This run uses the IHP SG13G2 PDK with a modified .lib file. The gates' delay, capacitance and power values were changed, so the results differ from those of the original IHP SG13G2. The other PDK files (.lef, .gds, wire RC) are unchanged.

[src/rtl/drop_time_ctrl.sv]
// Drop-time limit stage: latches height on start, computes t_lim = floor(sqrt(height*128))
// in Q4.4 with an iterative restoring square root, then tracks t_act against t_lim.
module drop_time_ctrl (
  input  logic       clk,
  input  logic       rst_n,
  input  logic [7:0] height,
  input  logic       start,
  input  logic [7:0] t_act,
  input  logic       drop_en,
  output logic [7:0] t_lim,
  output logic       t_lim_valid,
  output logic       busy,
  output logic [1:0] status,
  output logic       drop_activated
);

  typedef enum logic [1:0] {
    S_IDLE,
    S_SQRT,
    S_ARMED,
    S_DROPPED
  } state_t;

  typedef enum logic [1:0] {
    ST_NONE = 2'b00,
    ST_COLD = 2'b01,
    ST_HOT  = 2'b10,
    ST_DROP = 2'b11
  } status_t;

  state_t      state, state_n;
  status_t     status_q;
  logic [15:0] rad;
  logic [9:0]  rem;
  logic [7:0]  root;
  logic [2:0]  cnt;

  logic [11:0] rem_sh;
  logic [11:0] trial;
  logic        ge;
  logic [9:0]  rem_n;
  logic [7:0]  root_n;
  logic        reached;
  logic        restart;
  logic        last_iter;

  // One restoring step consumes the top two radicand bits per cycle.
  always_comb begin
    rem_sh = {rem, rad[15:14]};
    trial  = {2'b00, root, 2'b01};
    ge     = (rem_sh >= trial);
    rem_n  = ge ? 10'(rem_sh - trial) : rem_sh[9:0];
    root_n = {root[6:0], ge};
  end

  always_comb begin
    reached   = (t_act >= t_lim);
    restart   = start && (state != S_SQRT);
    last_iter = (cnt == 3'd7);
  end

  always_ff @(posedge clk or negedge rst_n) begin
    if (!rst_n) state <= S_IDLE;
    else        state <= state_n;
  end

  always_comb begin
    state_n = state;
    case (state)
      S_IDLE:    if (start) state_n = S_SQRT;
      S_SQRT:    if (last_iter) state_n = S_ARMED;
      S_ARMED: begin
        if (start)                   state_n = S_SQRT;
        else if (reached && drop_en) state_n = S_DROPPED;
      end
      S_DROPPED: if (start) state_n = S_SQRT;
      default:   state_n = S_IDLE;
    endcase
  end

  always_ff @(posedge clk or negedge rst_n) begin
    if (!rst_n) begin
      rad            <= '0;
      rem            <= '0;
      root           <= '0;
      cnt            <= '0;
      t_lim          <= '0;
      t_lim_valid    <= 1'b0;
      busy           <= 1'b0;
      status_q       <= ST_NONE;
      drop_activated <= 1'b0;
    end else if (restart) begin
      // start outranks a coincident drop condition; t_lim keeps its old value.
      rad            <= {1'b0, height, 7'b0};
      rem            <= '0;
      root           <= '0;
      cnt            <= '0;
      t_lim_valid    <= 1'b0;
      busy           <= 1'b1;
      status_q       <= ST_NONE;
      drop_activated <= 1'b0;
    end else begin
      case (state)
        S_SQRT: begin
          rad  <= {rad[13:0], 2'b00};
          rem  <= rem_n;
          root <= root_n;
          cnt  <= cnt + 3'd1;
          if (last_iter) begin
            t_lim       <= root_n;
            t_lim_valid <= 1'b1;
            busy        <= 1'b0;
          end
        end
        S_ARMED: begin
          if (!reached) begin
            status_q <= ST_COLD;
          end else if (drop_en) begin
            status_q       <= ST_DROP;
            drop_activated <= 1'b1;
          end else begin
            status_q <= ST_HOT;
          end
        end
        default: ;
      endcase
    end
  end

  assign status = status_q;

endmodule

[config.mk]
export PLATFORM = ihp-sg13g2
export DESIGN_NAME = drop_time_ctrl
export DESIGN_NICKNAME = d
export VERILOG_FILES = /design/src/rtl/drop_time_ctrl.sv
export SDC_FILE = /design/constraint.sdc
export NUM_CORES = 1
export LEC_CHECK = 0
export ABC_AREA = 0
export ABC_CLOCK_PERIOD_IN_PS = 4490
export BUFFER_PORTS_ARGS = -buffer_cell sg13g2_buf_2
export CAP_MARGIN = 20
export CORE_MARGIN = 22
export CORE_UTILIZATION = 55
export CTS_BUF_LIST = sg13g2_buf_4
export CTS_CLUSTER_DIAMETER = 200
export DETAILED_ROUTE_END_ITERATION = 8
export LIB_FILES = /design/modified/sg13g2_stdcell_typ_1p20V_25C.lib
export PLACE_DENSITY = 0.77
export SLEW_MARGIN = 20
export SYNTH_ARGS = -nofsm -noshare
export SYNTH_HDL_FRONTEND = slang
export SYNTH_SLANG_ARGS = --single-unit
export TNS_END_PERCENT = 30
[constraint.sdc]
create_clock -name clk -period 4.49 [get_ports clk]
set_clock_uncertainty 0.2 [all_clocks]
set_input_delay 0.898 -clock clk [delete_from_list [all_inputs] [get_ports clk]]
set_output_delay 0.898 -clock clk [all_outputs]
set_load 0.01 [all_outputs]
[ihp-sg13g2_excerpts/config.mk]
# From ihp-sg13g2/config.mk (excerpt)
# A value set with ?= is a default, which the design's own settings replace.
export DONT_USE_CELLS += \
sg13g2_lgcp_1 \
sg13g2_sighold \
sg13g2_slgcp_1 \
sg13g2_dfrbp_2
export IO_PLACER_V ?= Metal2
export IO_PLACER_H ?= Metal3
export CORE_MARGIN ?= 17.5
export PLACE_DENSITY ?= 0.65
export MIN_ROUTING_LAYER    ?= Metal2
export MAX_ROUTING_LAYER    ?= Metal5
[ihp-sg13g2_excerpts/tech.lef]
# From ihp-sg13g2/lef/sg13g2_tech.lef (excerpt)
LAYER Metal2
  TYPE ROUTING ;
  DIRECTION VERTICAL ;
  PITCH 0.48 ;
  WIDTH 0.20 ;
END Metal2
LAYER Metal3
  TYPE ROUTING ;
  DIRECTION HORIZONTAL ;
  PITCH 0.42 ;
  WIDTH 0.20 ;
END Metal3
LAYER Metal4
  TYPE ROUTING ;
  DIRECTION VERTICAL ;
  PITCH 0.48 ;
  WIDTH 0.20 ;
END Metal4
LAYER Metal5
  TYPE ROUTING ;
  DIRECTION HORIZONTAL ;
  PITCH 0.42 ;
  WIDTH 0.20 ;
END Metal5
# From ihp-sg13g2/lef/sg13g2_stdcell.lef (excerpt)
SITE CoreSite
  CLASS CORE ;
  SIZE 0.48 BY 3.78 ;
END CoreSite
[ihp-sg13g2_excerpts/setRC.tcl]
# From ihp-sg13g2/setRC.tcl (excerpt)
# kohm/um and pF/um, for estimates until the routed wires are extracted.
set_layer_rc -layer Metal2 -resistance 2.53519E-03 -capacitance 1.69121E-04
set_layer_rc -layer Metal3 -resistance 1.54329E-03 -capacitance 1.82832E-04
set_layer_rc -layer Metal4 -resistance 6.31424E-04 -capacitance 1.66454E-04
set_layer_rc -layer Metal5 -resistance 6.84051E-04 -capacitance 8.57431E-05
set_wire_rc -signal -resistance 2.07259E-03 -capacitance 1.73072E-04
set_wire_rc -clock -resistance 2.48603E-03 -capacitance 1.44812E-04
[ihp-sg13g2_excerpts/modified/cells.lib]
/* Modified .lib (not the original IHP SG13G2 values) */
/* Excerpt of the modified library that the flow read. Cells: for some kinds of gate, the type with
   the most instances after synthesis (run 1). Some cells of the worst setup path after layout (run
   1) are included. Some of that path's arcs have their delay table, with only the index points near
   the path's slews and loads. Of an arc's conditions, only those that set its delay on the path are
   kept. Further tables are examples, with their first few index points only. Everything else is
   left out. */
/* /design/modified/sg13g2_stdcell_typ_1p20V_25C.lib (modified) */
library (sg13g2_stdcell_typ_1p20V_25C) {
  delay_model : table_lookup;
  capacitive_load_unit (1,pf);
  leakage_power_unit : "1pW";
  time_unit : "1ns";
  voltage_unit : "1V";
  nom_voltage : 1.2;
  power_lut_template (POWER_7x7ds1) {
    variable_1 : input_transition_time;
    variable_2 : total_output_net_capacitance;
  }
  lu_table_template (TIMING_DELAY_7x7ds1) {
    variable_1 : input_net_transition;
    variable_2 : total_output_net_capacitance;
  }
  power_lut_template (passive_POWER_7x1ds1) {
    variable_1 : input_transition_time;
  }
  cell (sg13g2_a21o_1) {
    area : 12.7008;
    pin (X) {
      direction : "output";
      function : "((A1*A2)+B1)";
      timing () {
        related_pin : "B1";
        timing_sense : positive_unate;
        timing_type : combinational;
        when : "(A1 * !A2)";
        cell_rise (TIMING_DELAY_7x7ds1) {
          index_1 ("0.3294, 0.6408");
          index_2 ("0.001, 0.0234, 0.039");
          values ( \
            "0.129582, 0.200023, 0.240785", \
            "0.167718, 0.247403, 0.288521" \
          );
        }
      }
    }
    pin (A1) {
      direction : "input";
      capacitance : 0.002473;
      rise_capacitance : 0.00246608;
      fall_capacitance : 0.00247992;
    }
    pin (A2) {
      direction : "input";
      capacitance : 0.00255468;
      rise_capacitance : 0.00259476;
      fall_capacitance : 0.00251458;
    }
    pin (B1) {
      direction : "input";
      capacitance : 0.00239478;
      rise_capacitance : 0.00245332;
      fall_capacitance : 0.00233625;
    }
  }
  cell (sg13g2_a21oi_1) {
    area : 9.072;
    cell_leakage_power : 73.2653;
    pin (Y) {
      direction : "output";
      function : "!((A1*A2)+B1)";
    }
    pin (A1) {
      direction : "input";
      capacitance : 0.00274267;
      rise_capacitance : 0.00271719;
      fall_capacitance : 0.00276815;
    }
    pin (A2) {
      direction : "input";
      capacitance : 0.00277504;
      rise_capacitance : 0.0028172;
      fall_capacitance : 0.00273288;
    }
    pin (B1) {
      direction : "input";
      capacitance : 0.00261924;
      rise_capacitance : 0.00268341;
      fall_capacitance : 0.00255509;
    }
  }
  cell (sg13g2_and2_1) {
    area : 9.072;
    cell_leakage_power : 96.327;
    pin (X) {
      direction : "output";
      function : "(A*B)";
    }
    pin (A) {
      direction : "input";
      capacitance : 0.00335618;
      rise_capacitance : 0.00335857;
      fall_capacitance : 0.00335378;
    }
    pin (B) {
      direction : "input";
      capacitance : 0.00334768;
      rise_capacitance : 0.00341814;
      fall_capacitance : 0.00327722;
    }
  }
  cell (sg13g2_and2_2) {
    area : 10.8864;
    pin (X) {
      direction : "output";
      function : "(A*B)";
      timing () {
        related_pin : "A";
        timing_sense : positive_unate;
        timing_type : combinational;
        cell_rise (TIMING_DELAY_7x7ds1) {
          index_1 ("0.0966, 0.174");
          index_2 ("0.001, 0.0468, 0.078");
          values ( \
            "0.14213, 0.236532, 0.289342", \
            "0.17336, 0.270047, 0.322988" \
          );
        }
      }
    }
    pin (A) {
      direction : "input";
      capacitance : 0.003351;
      rise_capacitance : 0.00335628;
      fall_capacitance : 0.00334571;
    }
    pin (B) {
      direction : "input";
      capacitance : 0.00337025;
      rise_capacitance : 0.00344706;
      fall_capacitance : 0.00329344;
    }
  }
  cell (sg13g2_buf_1) {
    area : 7.2576;
    cell_leakage_power : 81.6346;
    pin (X) {
      direction : "output";
      function : "A";
      timing () {
        related_pin : "A";
        timing_sense : positive_unate;
        timing_type : combinational;
        cell_rise (TIMING_DELAY_7x7ds1) {
          index_1 ("0.0186, 0.0966, 0.174");
          index_2 ("0.0234, 0.039");
          values ( \
            "0.111856, 0.154124", \
            "0.144751, 0.187089", \
            "0.165656, 0.207913" \
          );
        }
      }
    }
    pin (A) {
      direction : "input";
      capacitance : 0.00226339;
      rise_capacitance : 0.00229273;
      fall_capacitance : 0.00223405;
    }
  }
  cell (sg13g2_dfrbpq_1) {
    area : 48.9888;
    cell_leakage_power : 219.522;
    pin (Q) {
      direction : "output";
      function : "IQ";
      timing () {
        related_pin : "CLK";
        timing_sense : non_unate;
        timing_type : rising_edge;
        cell_rise (TIMING_DELAY_7x7ds1) {
          index_1 ("0.0186, 0.0966");
          index_2 ("0.0234, 0.039");
          values ( \
            "0.265867, 0.317846", \
            "0.311642, 0.363761" \
          );
        }
      }
    }
    pin (CLK) {
      direction : "input";
      capacitance : 0.00276968;
      rise_capacitance : 0.00296935;
      fall_capacitance : 0.00253673;
      internal_power () {
        rise_power (passive_POWER_7x1ds1) {
          index_1 ("0.0186, 0.0966, 0.174");
          values ( \
            "0.0058548, 0.00565007, 0.00566406" \
          );
        }
      }
    }
    pin (D) {
      direction : "input";
      capacitance : 0.00141962;
      rise_capacitance : 0.00140953;
      fall_capacitance : 0.00142972;
    }
    pin (RESET_B) {
      direction : "input";
      capacitance : 0.00508666;
      rise_capacitance : 0.00509659;
      fall_capacitance : 0.00507838;
    }
    ff (IQ,IQN) {
      clear : "RESET_B'";
      clocked_on : "CLK";
      next_state : "D";
    }
  }
  cell (sg13g2_inv_1) {
    area : 5.4432;
    cell_leakage_power : 22.6812;
    pin (Y) {
      direction : "output";
      function : "!(A)";
      timing () {
        related_pin : "A";
        timing_sense : negative_unate;
        timing_type : combinational;
        cell_rise (TIMING_DELAY_7x7ds1) {
          index_1 ("0.0186, 0.0966, 0.174");
          index_2 ("0.001, 0.0234");
          values ( \
            "0.0193308, 0.0798031", \
            "0.0374434, 0.119736", \
            "0.0464917, 0.151368" \
          );
        }
      }
    }
    pin (A) {
      direction : "input";
      capacitance : 0.0028101;
      rise_capacitance : 0.00286082;
      fall_capacitance : 0.0027594;
    }
  }
  cell (sg13g2_mux2_1) {
    area : 18.144;
    cell_leakage_power : 103.462;
    pin (X) {
      direction : "output";
      function : "(!S*A0)+(S*A1)";
      timing () {
        related_pin : "A0";
        timing_sense : positive_unate;
        timing_type : combinational;
        cell_rise (TIMING_DELAY_7x7ds1) {
          index_1 ("0.0186, 0.0966, 0.174");
          index_2 ("0.001, 0.0234, 0.039");
          values ( \
            "0.0909821, 0.172309, 0.223429", \
            "0.13188, 0.213591, 0.264821", \
            "0.159711, 0.24245, 0.293845" \
          );
        }
      }
    }
    pin (A0) {
      direction : "input";
      capacitance : 0.00319763;
      rise_capacitance : 0.00324646;
      fall_capacitance : 0.00314879;
    }
    pin (A1) {
      direction : "input";
      capacitance : 0.0033173;
      rise_capacitance : 0.00336594;
      fall_capacitance : 0.00326867;
    }
    pin (S) {
      direction : "input";
      capacitance : 0.00580786;
      rise_capacitance : 0.00586108;
      fall_capacitance : 0.00575463;
    }
  }
  cell (sg13g2_nand2_1) {
    area : 7.2576;
    cell_leakage_power : 60.9342;
    pin (Y) {
      direction : "output";
      function : "!(A*B)";
      internal_power () {
        related_pin : "B";
        rise_power (POWER_7x7ds1) {
          index_1 ("0.0186, 0.0966");
          index_2 ("0.001, 0.0234, 0.039");
          values ( \
            "0.00149616, 0.00160932, 0.00159039", \
            "0.00137915, 0.00150491, 0.00150889" \
          );
        }
      }
    }
    pin (A) {
      direction : "input";
      capacitance : 0.00274163;
      rise_capacitance : 0.00278126;
      fall_capacitance : 0.00270201;
    }
    pin (B) {
      direction : "input";
      capacitance : 0.00282921;
      rise_capacitance : 0.00294123;
      fall_capacitance : 0.00271719;
    }
  }
  cell (sg13g2_nand3_1) {
    area : 9.072;
    pin (Y) {
      direction : "output";
      function : "!(A*B*C)";
      timing () {
        related_pin : "B";
        timing_sense : negative_unate;
        timing_type : combinational;
        cell_fall (TIMING_DELAY_7x7ds1) {
          index_1 ("0.0186, 0.0966");
          index_2 ("0.001, 0.0234");
          values ( \
            "0.061312, 0.216939", \
            "0.091196, 0.256525" \
          );
        }
      }
    }
    pin (A) {
      direction : "input";
      capacitance : 0.00273578;
      rise_capacitance : 0.00276995;
      fall_capacitance : 0.00270161;
    }
    pin (B) {
      direction : "input";
      capacitance : 0.00285902;
      rise_capacitance : 0.00295916;
      fall_capacitance : 0.00275887;
    }
    pin (C) {
      direction : "input";
      capacitance : 0.00283021;
      rise_capacitance : 0.00294524;
      fall_capacitance : 0.00271519;
    }
  }
  cell (sg13g2_nor2b_1) {
    area : 9.072;
    cell_leakage_power : 66.4316;
    pin (Y) {
      direction : "output";
      function : "!(A+!B_N)";
      timing () {
        related_pin : "B_N";
        timing_sense : positive_unate;
        timing_type : combinational;
        cell_rise (TIMING_DELAY_7x7ds1) {
          index_1 ("0.0966, 0.174");
          index_2 ("0.001, 0.0234, 0.039");
          values ( \
            "0.112809, 0.253574, 0.34995", \
            "0.135878, 0.276837, 0.373177" \
          );
        }
      }
    }
    pin (A) {
      direction : "input";
      capacitance : 0.00289425;
      rise_capacitance : 0.00296741;
      fall_capacitance : 0.00282108;
    }
    pin (B_N) {
      direction : "input";
      capacitance : 0.00224327;
      rise_capacitance : 0.00227317;
      fall_capacitance : 0.00221338;
    }
  }
  cell (sg13g2_o21ai_1) {
    area : 9.072;
    cell_leakage_power : 91.1808;
    pin (Y) {
      direction : "output";
      function : "!((A1+A2)*B1)";
      timing () {
        related_pin : "A1";
        timing_sense : negative_unate;
        timing_type : combinational;
        cell_rise (TIMING_DELAY_7x7ds1) {
          index_1 ("0.0186, 0.0966, 0.174");
          index_2 ("0.001, 0.0234, 0.039");
          values ( \
            "0.0568153, 0.190083, 0.281336", \
            "0.0810461, 0.217627, 0.309121", \
            "0.0968014, 0.2412, 0.333029" \
          );
        }
      }
      internal_power () {
        related_pin : "B1";
        rise_power (POWER_7x7ds1) {
          index_1 ("0.0186, 0.0966");
          index_2 ("0.001, 0.0234");
          values ( \
            "0.00127734, 0.0016647", \
            "0.00116167, 0.00148667" \
          );
        }
      }
    }
    pin (A1) {
      direction : "input";
      capacitance : 0.00313554;
      rise_capacitance : 0.00322169;
      fall_capacitance : 0.0030494;
    }
    pin (A2) {
      direction : "input";
      capacitance : 0.00310676;
      rise_capacitance : 0.00328061;
      fall_capacitance : 0.0029329;
    }
    pin (B1) {
      direction : "input";
      capacitance : 0.00298496;
      rise_capacitance : 0.00306865;
      fall_capacitance : 0.00290127;
    }
  }
  cell (sg13g2_or4_1) {
    area : 14.5152;
    cell_leakage_power : 60.8134;
    pin (X) {
      direction : "output";
      function : "(A+B+C+D)";
      timing () {
        related_pin : "C";
        timing_sense : positive_unate;
        timing_type : combinational;
        cell_rise (TIMING_DELAY_7x7ds1) {
          index_1 ("0.0966, 0.174");
          index_2 ("0.001, 0.0234, 0.039");
          values ( \
            "0.12435, 0.206304, 0.259166", \
            "0.156033, 0.239529, 0.292311" \
          );
        }
      }
    }
    pin (A) {
      direction : "input";
      capacitance : 0.00279488;
      rise_capacitance : 0.0028091;
      fall_capacitance : 0.00278065;
    }
    pin (B) {
      direction : "input";
      capacitance : 0.00269692;
      rise_capacitance : 0.00273483;
      fall_capacitance : 0.00265902;
    }
    pin (C) {
      direction : "input";
      capacitance : 0.00266154;
      rise_capacitance : 0.0027166;
      fall_capacitance : 0.00260649;
    }
    pin (D) {
      direction : "input";
      capacitance : 0.00257287;
      rise_capacitance : 0.0026855;
      fall_capacitance : 0.00246025;
    }
  }
  cell (sg13g2_xnor2_1) {
    area : 14.5152;
    cell_leakage_power : 148.023;
    pin (Y) {
      direction : "output";
      function : "!(A^B)";
      timing () {
        related_pin : "A";
        timing_sense : non_unate;
        timing_type : combinational;
        cell_rise (TIMING_DELAY_7x7ds1) {
          index_1 ("0.0186, 0.0966, 0.174");
          index_2 ("0.001, 0.0234, 0.039");
          values ( \
            "0.0495005, 0.169638, 0.251476", \
            "0.0745634, 0.198911, 0.28108", \
            "0.090133, 0.224194, 0.307073" \
          );
        }
      }
    }
    pin (A) {
      direction : "input";
      capacitance : 0.00517205;
      rise_capacitance : 0.00520258;
      fall_capacitance : 0.00514151;
    }
    pin (B) {
      direction : "input";
      capacitance : 0.00468125;
      rise_capacitance : 0.00470084;
      fall_capacitance : 0.00466165;
    }
  }
}
Results with the modified .lib:
==> Cells and area after synthesis (run 1), for the excerpt's cell types <==
{ "synth_cell_usage": {"columns": ["cell_type", "n", "area_um2"], "rows": [
  ["dfrbpq_1", 45, 2204.5],
  ["nand2_1", 43, 312.1],
  ["o21ai_1", 39, 353.8],
  ["a21oi_1", 20, 181.4],
  ["nand3_1", 15, 136.1],
  ["buf_1", 13, 94.3],
  ["xnor2_1", 10, 145.2],
  ["nor2b_1", 10, 90.7],
  ["inv_1", 10, 54.4],
  ["and2_1", 8, 72.6],
  ["mux2_1", 6, 108.9],
  ["a21o_1", 4, 50.8],
  ["or4_1", 3, 43.5],
  ["and2_2", 1, 10.9],
  ["other types (16)", 65, 700.1],
  ["all cells", 292, 4559.4]
]} }

==> Slew, load and delay along the final worst setup path (run 1) <==
With extracted wires. A load is pins plus wire; the timer also models wire resistance, so a delay can differ from the table's value at that load.
{ "layout_launch": {"path_kind": "register to register", "launch_clock_arrival_ns": 0.2214} }
{ "layout_arcs": {"columns": ["cell_type", "pins", "edges", "input_wire_delay_ns", "input_slew_ns", "load_cap_pF", "cell_delay_ns"], "rows": [
  ["dfrbpq_1", "CLK to Q", "rise to rise", 0.0000, 0.0441, 0.0330, 0.3127],
  ["nor2b_1", "B_N to Y", "rise to rise", 0.0004, 0.1671, 0.0072, 0.1725],
  ["a221oi_1", "C1 to Y", "rise to fall", 0.0000, 0.0922, 0.0088, 0.0692],
  ["a221oi_1", "A2 to Y", "fall to rise", 0.0001, 0.1085, 0.0245, 0.3410],
  ["a21o_1", "B1 to X", "rise to rise", 0.0002, 0.3369, 0.0325, 0.2247],
  ["and2_2", "A to X", "rise to rise", 0.0001, 0.1317, 0.0145, 0.1844],
  ["buf_1", "A to X", "rise to rise", 0.0000, 0.0592, 0.0338, 0.1565],
  ["or4_1", "C to X", "rise to rise", 0.0010, 0.1389, 0.0033, 0.1503],
  ["nand3_1", "B to Y", "rise to fall", 0.0000, 0.0360, 0.0023, 0.0769]
]} }
{ "layout_path_end": {"arrival_ns": 1.9115, "required_time_ns": 4.3658, "slack_ns": 2.4542} }

Results with the modified .lib:
==> results of run 1 <==
-- worst min-delay path by stage --
stage | slack (ns) | endpoint | start | cells after the start
2_1_floorplan | 0.10 | rad[10] | rad[8] | 2
3_3_place_gp | 0.11 | rad[9] | rad[7] | 2
3_5_place_dp | 0.11 | rad[14] | rad[12] | 2
4_1_cts | 0.13 | drop_activated | drop_activated | 2
5_1_grt | 0.14 | rad[10] | rad[8] | 2
6_report | 0.13 | drop_activated | drop_activated | 2
-- through the flow --
step                setup slack, ns  power [W]
floorplan                      2.55   0.000959
global placement               2.36    0.00109
detailed placement             2.31    0.00112
CTS                            2.48    0.00126
global route                   2.29    0.00137
finish                         2.45    0.00125
-- cells in the mapped netlist, types with 2 or more instances --
cell	n	area share, %
a21o_1	4	1.1
a21oi_1	20	4.0
a221oi_1	3	0.96
a22oi_1	6	1.4
and2_1	8	1.6
buf_1	13	2.1
buf_8	2	1.0
dfrbpq_1	45	48
inv_1	10	1.2
mux2_1	6	2.4
nand2_1	43	6.8
nand2b_1	13	2.6
nand3_1	15	3.0
nand3b_1	3	0.84
nand4_1	11	2.6
nor2_1	10	1.6
nor2b_1	10	2.0
nor3_1	3	0.60
o21ai_1	39	7.8
or2_1	3	0.60
or3_1	3	0.84
or4_1	3	0.96
xnor2_1	10	3.2
xor2_1	3	0.96
-- area by class of cell --
type	count	area, um2	area share (%)
inverters	11	61.7	1.23
repair buffers	54	450	8.97
multi-input cells	221	2150	42.9
clock inverters	3	16.3	0.326
flip-flops and latches	45	2200	44.0
clock buffers	9	131	2.60
-- placed cells by master, fill, tap and decap left out, types with 3 or more instances in the layout --
cell type	instances
a21o_1	4
a21oi_1	20
a221oi_1	3
a22oi_1	6
and2_1	8
buf_1	22
buf_2	32
buf_4	9
dfrbpq_1	45
inv_1	13
mux2_1	6
nand2_1	43
nand2b_1	13
nand3_1	15
nand3b_1	3
nand4_1	11
nor2_1	10
nor2b_1	10
nor3_1	3
o21ai_1	39
or2_1	3
or3_1	3
or4_1	3
xnor2_1	10
xor2_1	3
-- metal layers --
layer	global-route usage, %	up-vias	part of all wire (%)
Metal5	0	-	0
Metal4	0	0	1.1
Metal3	9.82	22	44
Metal2	16.1	985	55
Metal1	-	1148	-
-- kinds of logic after synthesis --
group	after synthesis	synth area share (%)
compound gates	73	15.6
simple gates	129	25.1
flops	45	48.4
mux	6	2.39
xor+xnor	13	4.14
buf+inv	26	4.46
-- critical path, stage by stage, from the launching register on --
cell and delay (ns):
dfrbpq_1 0.31, nor2b_1 0.17, a221oi_1 0.07, a221oi_1 0.34, a21o_1 0.22, and2_2 0.18
buf_1 0.16, or4_1 0.15, nand3_1 0.08
-- registers in the layout (all words and copies together), names as in the netlist --
| name | flops |
|---|---|
| rem | 10 |
| rad | 9 |
| root | 8 |
| t_lim | 8 |
| cnt | 3 |
| state | 2 |
| status | 2 |
| busy | 1 |
| drop_activated | 1 |
| t_lim_valid | 1 |
-- where the power goes --
group | switching, W | internal [W]
Clock | 0.0000877 | 0.0000458
Sequential | 0.000111 | 0.000426
Combinational | 0.000378 | 0.000207
Total | 0.000576 | 0.000679
==> flow_summary.yaml, run 1 <==
synth:
  syn-cell-area_um2: 4560
  yosysSeqAreaShare_pct: 48.4
  ys.flop_type: "dfrbpq_1"
  synthCells: 292
  syn_area_per_cell_um2: 15.6
  synth.net_count: 312
  ys_seq_elements: 45
  yosysWarnings: 1
  synth_cell_type_count: 30
worst_setup_path:
  path_class: "flip-flop to flip-flop"
  start_kind: "flip-flop"
  critPathLaunch: "root[1]"
  critPathCapture: "rem[4]"
  rr_startpoint: "root[1]"
  path_max_fanout: 7
  cp-end-kind: "flip-flop"
  cp_data_required_time_ns: 4.37
  rr_worst_depth: 8
  cp.arrival_ns: 1.91
  r2r_setup_slack_ns: 2.45
  reg2reg_to: "rem[4]"
placement:
  io_buffers: 32
  dpl_cell_area_um2: 4870
  gp_congestion: 0.504
  place_inst: 331
  dp_hpwl_um: 6300
floorplanning:
  initial_core_util_pct: 57.8
  tap-cell-count: 0
  num_rows: 23
  fp.dieW_um: 135
  boundaryPins: 33
  core_um2: 7890
  die-height_um: 135
  die_area_um2: 18200
detailed_routing:
  drt_iter0_markers: 106
  dr_wl_metal3_um: 3530
  dr_wl_metal4_um: 90
  antenna_left: 0
  drtPass1Iterations: 4
  wirelength_metal2_um: 4340
  dr_total_vias: 2155
  drt_wl_total_um: 7960
  via_per_inst: 6.28
  wl_per_cell_um: 23.2
  route.detailed.drc: 0
grt:
  first_global_vias: 2170
  grt-ovfl-total: 0
  antenna_found_initial: 0
  grt_max_degree: 9
  grt_first_pass_wirelength_um: 12900
  grt_use_total_pct: 6.29
timing:
  drv_fanout: 0
  max_freq_mhz: 491
  setup_tns_ns: 0
  rsz0062_at_grt: "false"
  post-route-period-util_pct: 45.3
  period_needed_ns: 2.04
  worst_pin_slew_ns: 0.337
  finalSetupViolations: 0
  max-slew-margin-rel_pct: 86.6
  drv_slew: 0
  whs_ns: 0.126
  finalHoldViolations: 0
final_layout:
  drive_gt1_share_pct: 13.4
  utilization_pct: 63.6
  fillCellCount: 422
  design_area_um2: 5020
  nets: 362
  area_growth_pct: 9.99
  diodes: 0
  instances_no_fill: 343
run_status:
  run_status: "finished, final reports clean"
clock_network:
  htreeDepth: 3
  postCtsSetupBuffers: 0
  clock-root-buffer: "buf_4"
  cts_sinks: 45
  cts_resized: 0
  clk_latency_ns: 0.22
  cts_made_buffers: 9
  cts_buffer_depth: 2
  path_clk_slew_ns: 0.04
  cts_tree: "built"
  cts.hold.buffers_added: 0
flow_run:
  drv_cap: 0
pwr:
  powerDensity_nw_per_um2: 250
  p_leak_nw: 107
  ir_drop_v: 0.00151
min_path:
  hold_class: "flip-flop to flip-flop"
Note: power is estimated with default switching activity, not from simulation.
==> run 2, diff against run 1 <==
- ABC_AREA: 0 -> 1
- ABC_CLOCK_PERIOD_IN_PS: 4490 -> 2100
- PLACE_DENSITY: 0.77 -> 0.78
- clock period: 4.49 -> 2.1 ns (I/O delays scaled with it)
Results with the modified .lib:
==> run 2 against run 1 <==
Against the previous run: die area decreased by 7.3%; synthesized area decreased by 11%; utilization increased by 0.51 points; clock-buffer cell count unchanged; cell area decreased by 8.7%; combinational power increased by 35%; critical path depth increased by 5; first-iteration DRC count decreased by 63%; worst setup slack got worse by 2.3 ns; fmax increased by 6.4%; sequential power increased by 69%; synthesized cell count decreased by 10%; largest cell class unchanged.
==> flow_summary.yaml, run 2 <==
run_status:
  run_status: "finished, final reports clean"
grt:
  grt_use_total_pct: 5.92
  first_global_vias: 1901
  grt_first_pass_wirelength_um: 11600
  grt-ovfl-total: 0
  antenna_found_initial: 0
  grt_max_degree: 9
worst_setup_path:
  cp.arrival_ns: 1.79
  r2r_setup_slack_ns: 0.19
  cp_data_required_time_ns: 1.97
  start_kind: "flip-flop"
  rr_startpoint: "rem[0]"
  cp-end-kind: "flip-flop"
  rr_worst_depth: 13
  path_max_fanout: 8
  path_class: "flip-flop to flip-flop"
  reg2reg_to: "rem[1]"
pwr:
  powerDensity_nw_per_um2: 432
  p_leak_nw: 96.0
  ir_drop_v: 0.00453
detailed_routing:
  via_per_inst: 5.93
  dr_total_vias: 1875
  drt_wl_total_um: 7130
  route.detailed.drc: 0
  drt_iter0_markers: 39
  wl_per_cell_um: 22.6
  antenna_left: 0
  drtPass1Iterations: 4
synth:
  ys.flop_type: "dfrbpq_1"
  yosysSeqAreaShare_pct: 54.2
  yosysTopAreaCellShare_pct: 54.2
  synth_cell_type_count: 23
  yosysWarnings: 1
  syn-cell-area_um2: 4070
  synthCells: 262
  synth_area_leaders: "dfrbpq_1, o21ai_1, nand2_1, inv_1, nor2_1"
  ys_top_cells_by_count: "o21ai_1, dfrbpq_1, nand2_1"
  synth.most_common_cell: "o21ai_1"
  synth_top_area_cell: "dfrbpq_1"
  synth.net_count: 282
  syn_area_per_cell_um2: 15.5
  ys_seq_elements: 45
timing:
  drv_fanout: 0
  drv_slew: 0
  finalHoldViolations: 0
  setup_tns_ns: 0
  rsz0062_at_grt: "false"
  setup_slack_ns: 0.186
  max-slew-margin-rel_pct: 89.1
  max_freq_mhz: 522
  worst_pin_slew_ns: 0.273
  post-route-period-util_pct: 91.1
  period_needed_ns: 1.91
  finalSetupViolations: 0
clock_network:
  postCtsSetupBuffers: 0
  cts_buffer_depth: 2
  htreeDepth: 3
  cts_made_buffers: 9
  cts_resized: 0
  path_clk_slew_ns: 0.05
  clock-root-buffer: "buf_4"
  cts_sinks: 45
  clk_latency_ns: 0.22
  cts.hold.buffers_added: 0
  cts_tree: "built"
final_layout:
  largest_reg_flops: 10
  nets: 335
  diodes: 0
  drive_gt1_share_pct: 17.1
  mostFrequentLayoutCells: "o21ai_1, dfrbpq_1, nand2_1"
  area_growth_pct: 12.5
  design_area_um2: 4580
  largestRegisters: "rem x10, rad x9"
  largest-register: "rem"
  final_common_cell: "o21ai_1"
floorplanning:
  tap-cell-count: 0
  num_rows: 22
  die-height_um: 130
  boundaryPins: 33
  initial_core_util_pct: 57.0
  die_area_um2: 16900
  core_um2: 7150
  fp.dieW_um: 130
min_path:
  worstHoldStart: "rad[13]"
  min_to: "rad[15]"
  hold_class: "flip-flop to flip-flop"
  hold_path_depth: 2
placement:
  dpl_cell_area_um2: 4430
  pre_cts_ws_ns: 0.220
  dp_hpwl_um: 5410
  gp_congestion: 0.502
  io_buffers: 32
flow_run:
  drv_cap: 0
-- run 2: how the worst max path moves through the flow --
stage                  from  endpoint  slack [ns]
global placement     rem[0]    rem[1]        0.31
CTS                  rem[0]    rem[6]        0.20
global route        rad[15]    rem[7]        0.04
detailed placement   rem[0]    rem[1]        0.22
floorplan            rem[0]    rem[9]        0.50
finish               rem[0]    rem[1]        0.19
-- run 2: metal layers --
metal / routed length [um] / vias to the layer above / track usage [%] / part of all wire, %
Metal3: 3140 / 21 / 9.33 / 44
Metal2: 3900 / 852 / 15.1 / 55
Metal1: - / 1002 / - / -
Metal5: 0 / - / 0 / 0
Metal4: 91 / 0 / 0 / 1.3
-- run 2: power breakdown --
group / internal, W / switching [W]
Clock: 0.0000979 / 0.000183
Sequential: 0.000801 / 0.000107
Combinational: 0.000232 / 0.000555
Total: 0.00113 / 0.000845
-- run 2: kinds of logic (layout without fill, tap and decap cells) --
group                  count (synthesis)  count (layout)  synth area share (%)
buffers and inverters                 40              94                  6.06
AO/OA/AOI/OAI                         77              77                  18.2
flip-flops                            45              45                  54.2
XOR/XNOR                              12              12                  4.28
multiplexers                           1               1                 0.446
AND/OR/NAND/NOR                       87              87                  16.9
-- run 2: final cells by class --
type / instances / area (um2)
multi-input combinational: 177 / 1620
sequential: 45 / 2200
fill: 372 / 2570
timing repair buffer: 50 / 428
clock buffer: 9 / 131
inverter: 32 / 181
clock inverter: 3 / 16.3
-- run 2: critical path: stages (launching register included) --
cell and delay [ns]:
dfrbpq_1 0.26, nor2_2 0.06, o21ai_1 0.12, a21oi_2 0.09
o21ai_1 0.13, a21oi_2 0.09, o21ai_1 0.14, a21oi_2 0.10
nor3_2 0.12, nor2_2 0.09, buf_2 0.12, inv_2 0.09
a21oi_1 0.07, o21ai_1 0.08
-- run 2: through the flow --
stage	total power (W)	std cells	hold WS [ns]	utilization [%]
6_report	0.00198	316	0.132	64.1
5_1_grt	0.00216	316	0.138	64.1
4_1_cts	0.00199	316	0.133	64.1
3_5_place_dp	0.00169	304	0.121	62.0
3_3_place_gp	0.00167	304	0.112	62.0
2_1_floorplan	0.00146	262	0.105	-
==> run 3, diff against run 2 <==
--- a/config.mk
+++ b/config.mk
@@ -9,3 +9,2 @@
 export ABC_CLOCK_PERIOD_IN_PS = 2100
-export BUFFER_PORTS_ARGS = -buffer_cell sg13g2_buf_2
 export CAP_MARGIN = 20
@@ -16,4 +15,5 @@
 export DETAILED_ROUTE_END_ITERATION = 8
+export DONT_BUFFER_PORTS = 1
 export LIB_FILES = /design/modified/sg13g2_stdcell_typ_1p20V_25C.lib
-export PLACE_DENSITY = 0.78
+export PLACE_DENSITY = 0.73
 export SLEW_MARGIN = 20
--- a/constraint.sdc
+++ b/constraint.sdc
@@ -4,2 +4,2 @@
 set_output_delay 0.42 -clock clk [all_outputs]
-set_load 0.01 [all_outputs]
+set_load 0.1 [all_outputs]
Results with the modified .lib:
==> run 3 against run 2 <==
Against the previous run: clock-buffer cell count stayed put; wire length shrank 8.0%; total power is 4.3% higher; critical path type unchanged; largest power group unchanged.
==> flow_summary.yaml, run 3 (synthesized netlist as in run 2, its figures left out) <==
timing:
  whs_ns: 0.104
  max-slew-margin-rel_pct: 78.9
  setup_tns_ns: 0
  drv_fanout: 0
  rsz0062_at_grt: "false"
  period_needed_ns: 1.88
  drv_slew: 0
  finalSetupViolations: 0
  max_freq_mhz: 531
  finalHoldViolations: 0
  worst_pin_slew_ns: 0.529
  post-route-period-util_pct: 89.7
clock_network:
  cts_made_buffers: 9
  cts_resized: 0
  cts_tree: "built"
  clk_latency_ns: 0.22
  cts_sinks: 45
  cts.hold.buffers_added: 0
  cts_buffer_depth: 2
  postCtsSetupBuffers: 0
  htreeDepth: 3
  path_clk_slew_ns: 0.04
  clock-root-buffer: "buf_4"
grt:
  grt_first_pass_wirelength_um: 10800
  grt-ovfl-total: 0
  antenna_found_initial: 0
  grt_use_total_pct: 5.61
  grt_max_degree: 46
  first_global_vias: 1763
pwr:
  ir_drop_v: 0.00417
  clkPwrFrac_pct: 13.7
  p_leak_nw: 101
  powerDensity_nw_per_um2: 480
  combPwrFrac_pct: 38.1
  p_total_w: 0.00206
  power_switching_w: 0.000942
  switching_share_pct: 45.7
  p_int_w: 0.00112
  seqPwrFrac_pct: 48.2
floorplanning:
  initial_core_util_pct: 57.0
  die_area_um2: 16900
  tap-cell-count: 0
  num_rows: 22
  fp.dieW_um: 130
  boundaryPins: 33
  die-height_um: 130
  core_um2: 7150
final_layout:
  multiInputGateArea_um2: 1620
  fillCellCount: 384
  drive_gt1_share_pct: 7.04
  largest-register: "rem"
  area_growth_pct: 5.44
  largestRegisters: "rem x10, rad x9"
  final_common_cell: "o21ai_1"
  diodes: 0
  final-seq-area_um2: 2200
  utilization_pct: 60.1
  mostFrequentLayoutCells: "o21ai_1, dfrbpq_1, nand2_1"
  largest_reg_flops: 10
  nets: 303
detailed_routing:
  drtPass1Iterations: 4
  dr_wl_metal3_um: 2980
  dr_total_vias: 1731
  route.detailed.drc: 0
  wirelength_metal2_um: 3510
  drt_wl_total_um: 6560
  via_per_inst: 6.10
  drt_iter0_markers: 90
  antenna_left: 0
  dr_wl_metal4_um: 73
  wl_per_cell_um: 23.1
flow_run:
  drv_cap: 0
worst_setup_path:
  start_kind: "flip-flop"
  path_buf_inv: 3
  cpPeakStageDelay_ns: 0.25
  cp.arrival_ns: 1.75
  cp-end-kind: "flip-flop"
  critPathTopFamily: "compound AO/OA/AOI/OAI gates"
  path_class: "flip-flop to flip-flop"
  critPathSlowestCell: "dfrbpq_1"
  cp_data_required_time_ns: 1.97
  crit_chain: "inv_4 > nor2_2 > o21ai_1 > a21oi_2 > o21ai_1 > a21oi_2 > o21ai_1 > a21oi_2 > nor3_2 > nor2_2 > buf_4 > inv_2 > a21oi_1 > o21ai_1"
  cp_common_cell: "o21ai_1"
  path_max_fanout: 8
placement:
  io_buffers: 0
  dp_hpwl_um: 4890
  gp_congestion: 0.507
run_status:
  run_status: "finished, final reports clean"
min_path:
  hold_class: "primary input to flip-flop"
## run 3: cell count changes in the layout (fill, tap and decap cells not counted), sizes merged
cell	before	now
buf	59	27
## run 3: metal layers
layer	global-route usage (%)	up-vias	part of all wire (%)
Metal1	-	938	-
Metal2	14.1	777	53
Metal3	8.96	16	45
Metal4	0	0	1.1
Metal5	0	-	0
## run 3: per-stage QoR
step / area, um2 / instances / setup slack (ns)
finish: 4290 / 284 / 0.216
global route: 4290 / 284 / 0.0606
CTS: 4290 / 284 / 0.219
detailed placement: 4140 / 272 / 0.235
global placement: 4140 / 272 / 0.315
floorplan: 4070 / 262 / 0.387
## run 3: final timing paths
check	from	endpoint	slack, ns	cells past startpoint
worst min-delay path	height[1]	rad[8]	0.10	2
min in group asynchronous	rst_n	status[0]	0.12	0
max in group asynchronous	rst_n	t_lim[5]	1.55	0
worst max register to register	root[0]	rem[1]	0.22	14
worst min register to register	rad[10]	rad[10]	0.13	2
worst max-delay path	root[0]	rem[1]	0.22	14
## run 3: layout make-up
class                           instances  share of cell area [%]
Sequential cell                        45                    51.4
Timing Repair Buffer                   18                    3.26
Clock inverter                          3                   0.381
Inverter                               32                    4.23
Multi-Input combinational cell        177                    37.7
Clock buffer                            9                    3.04
## run 3: power groups by stage
stage                     Combinational (W)  Sequential, W  Clock, W
final                              0.000785       0.000995  0.000282
after global routing               0.000908        0.00101  0.000322
after CTS                          0.000786       0.000996  0.000291
after detailed placement           0.000777        0.00100         0
after global placement             0.000780       0.000999         0
after floorplan                    0.000566        0.00102         0
## run 3: worst reg2reg max path, stage by stage (launching register included)
cell      delay [ns]
dfrbpq_1        0.25
inv_4           0.04
nor2_2          0.03
o21ai_1         0.12
a21oi_2         0.09
o21ai_1         0.13
a21oi_2         0.09
o21ai_1         0.14
a21oi_2         0.10
nor3_2          0.12
nor2_2          0.09
buf_4           0.11
inv_2           0.07
a21oi_1         0.07
o21ai_1         0.08
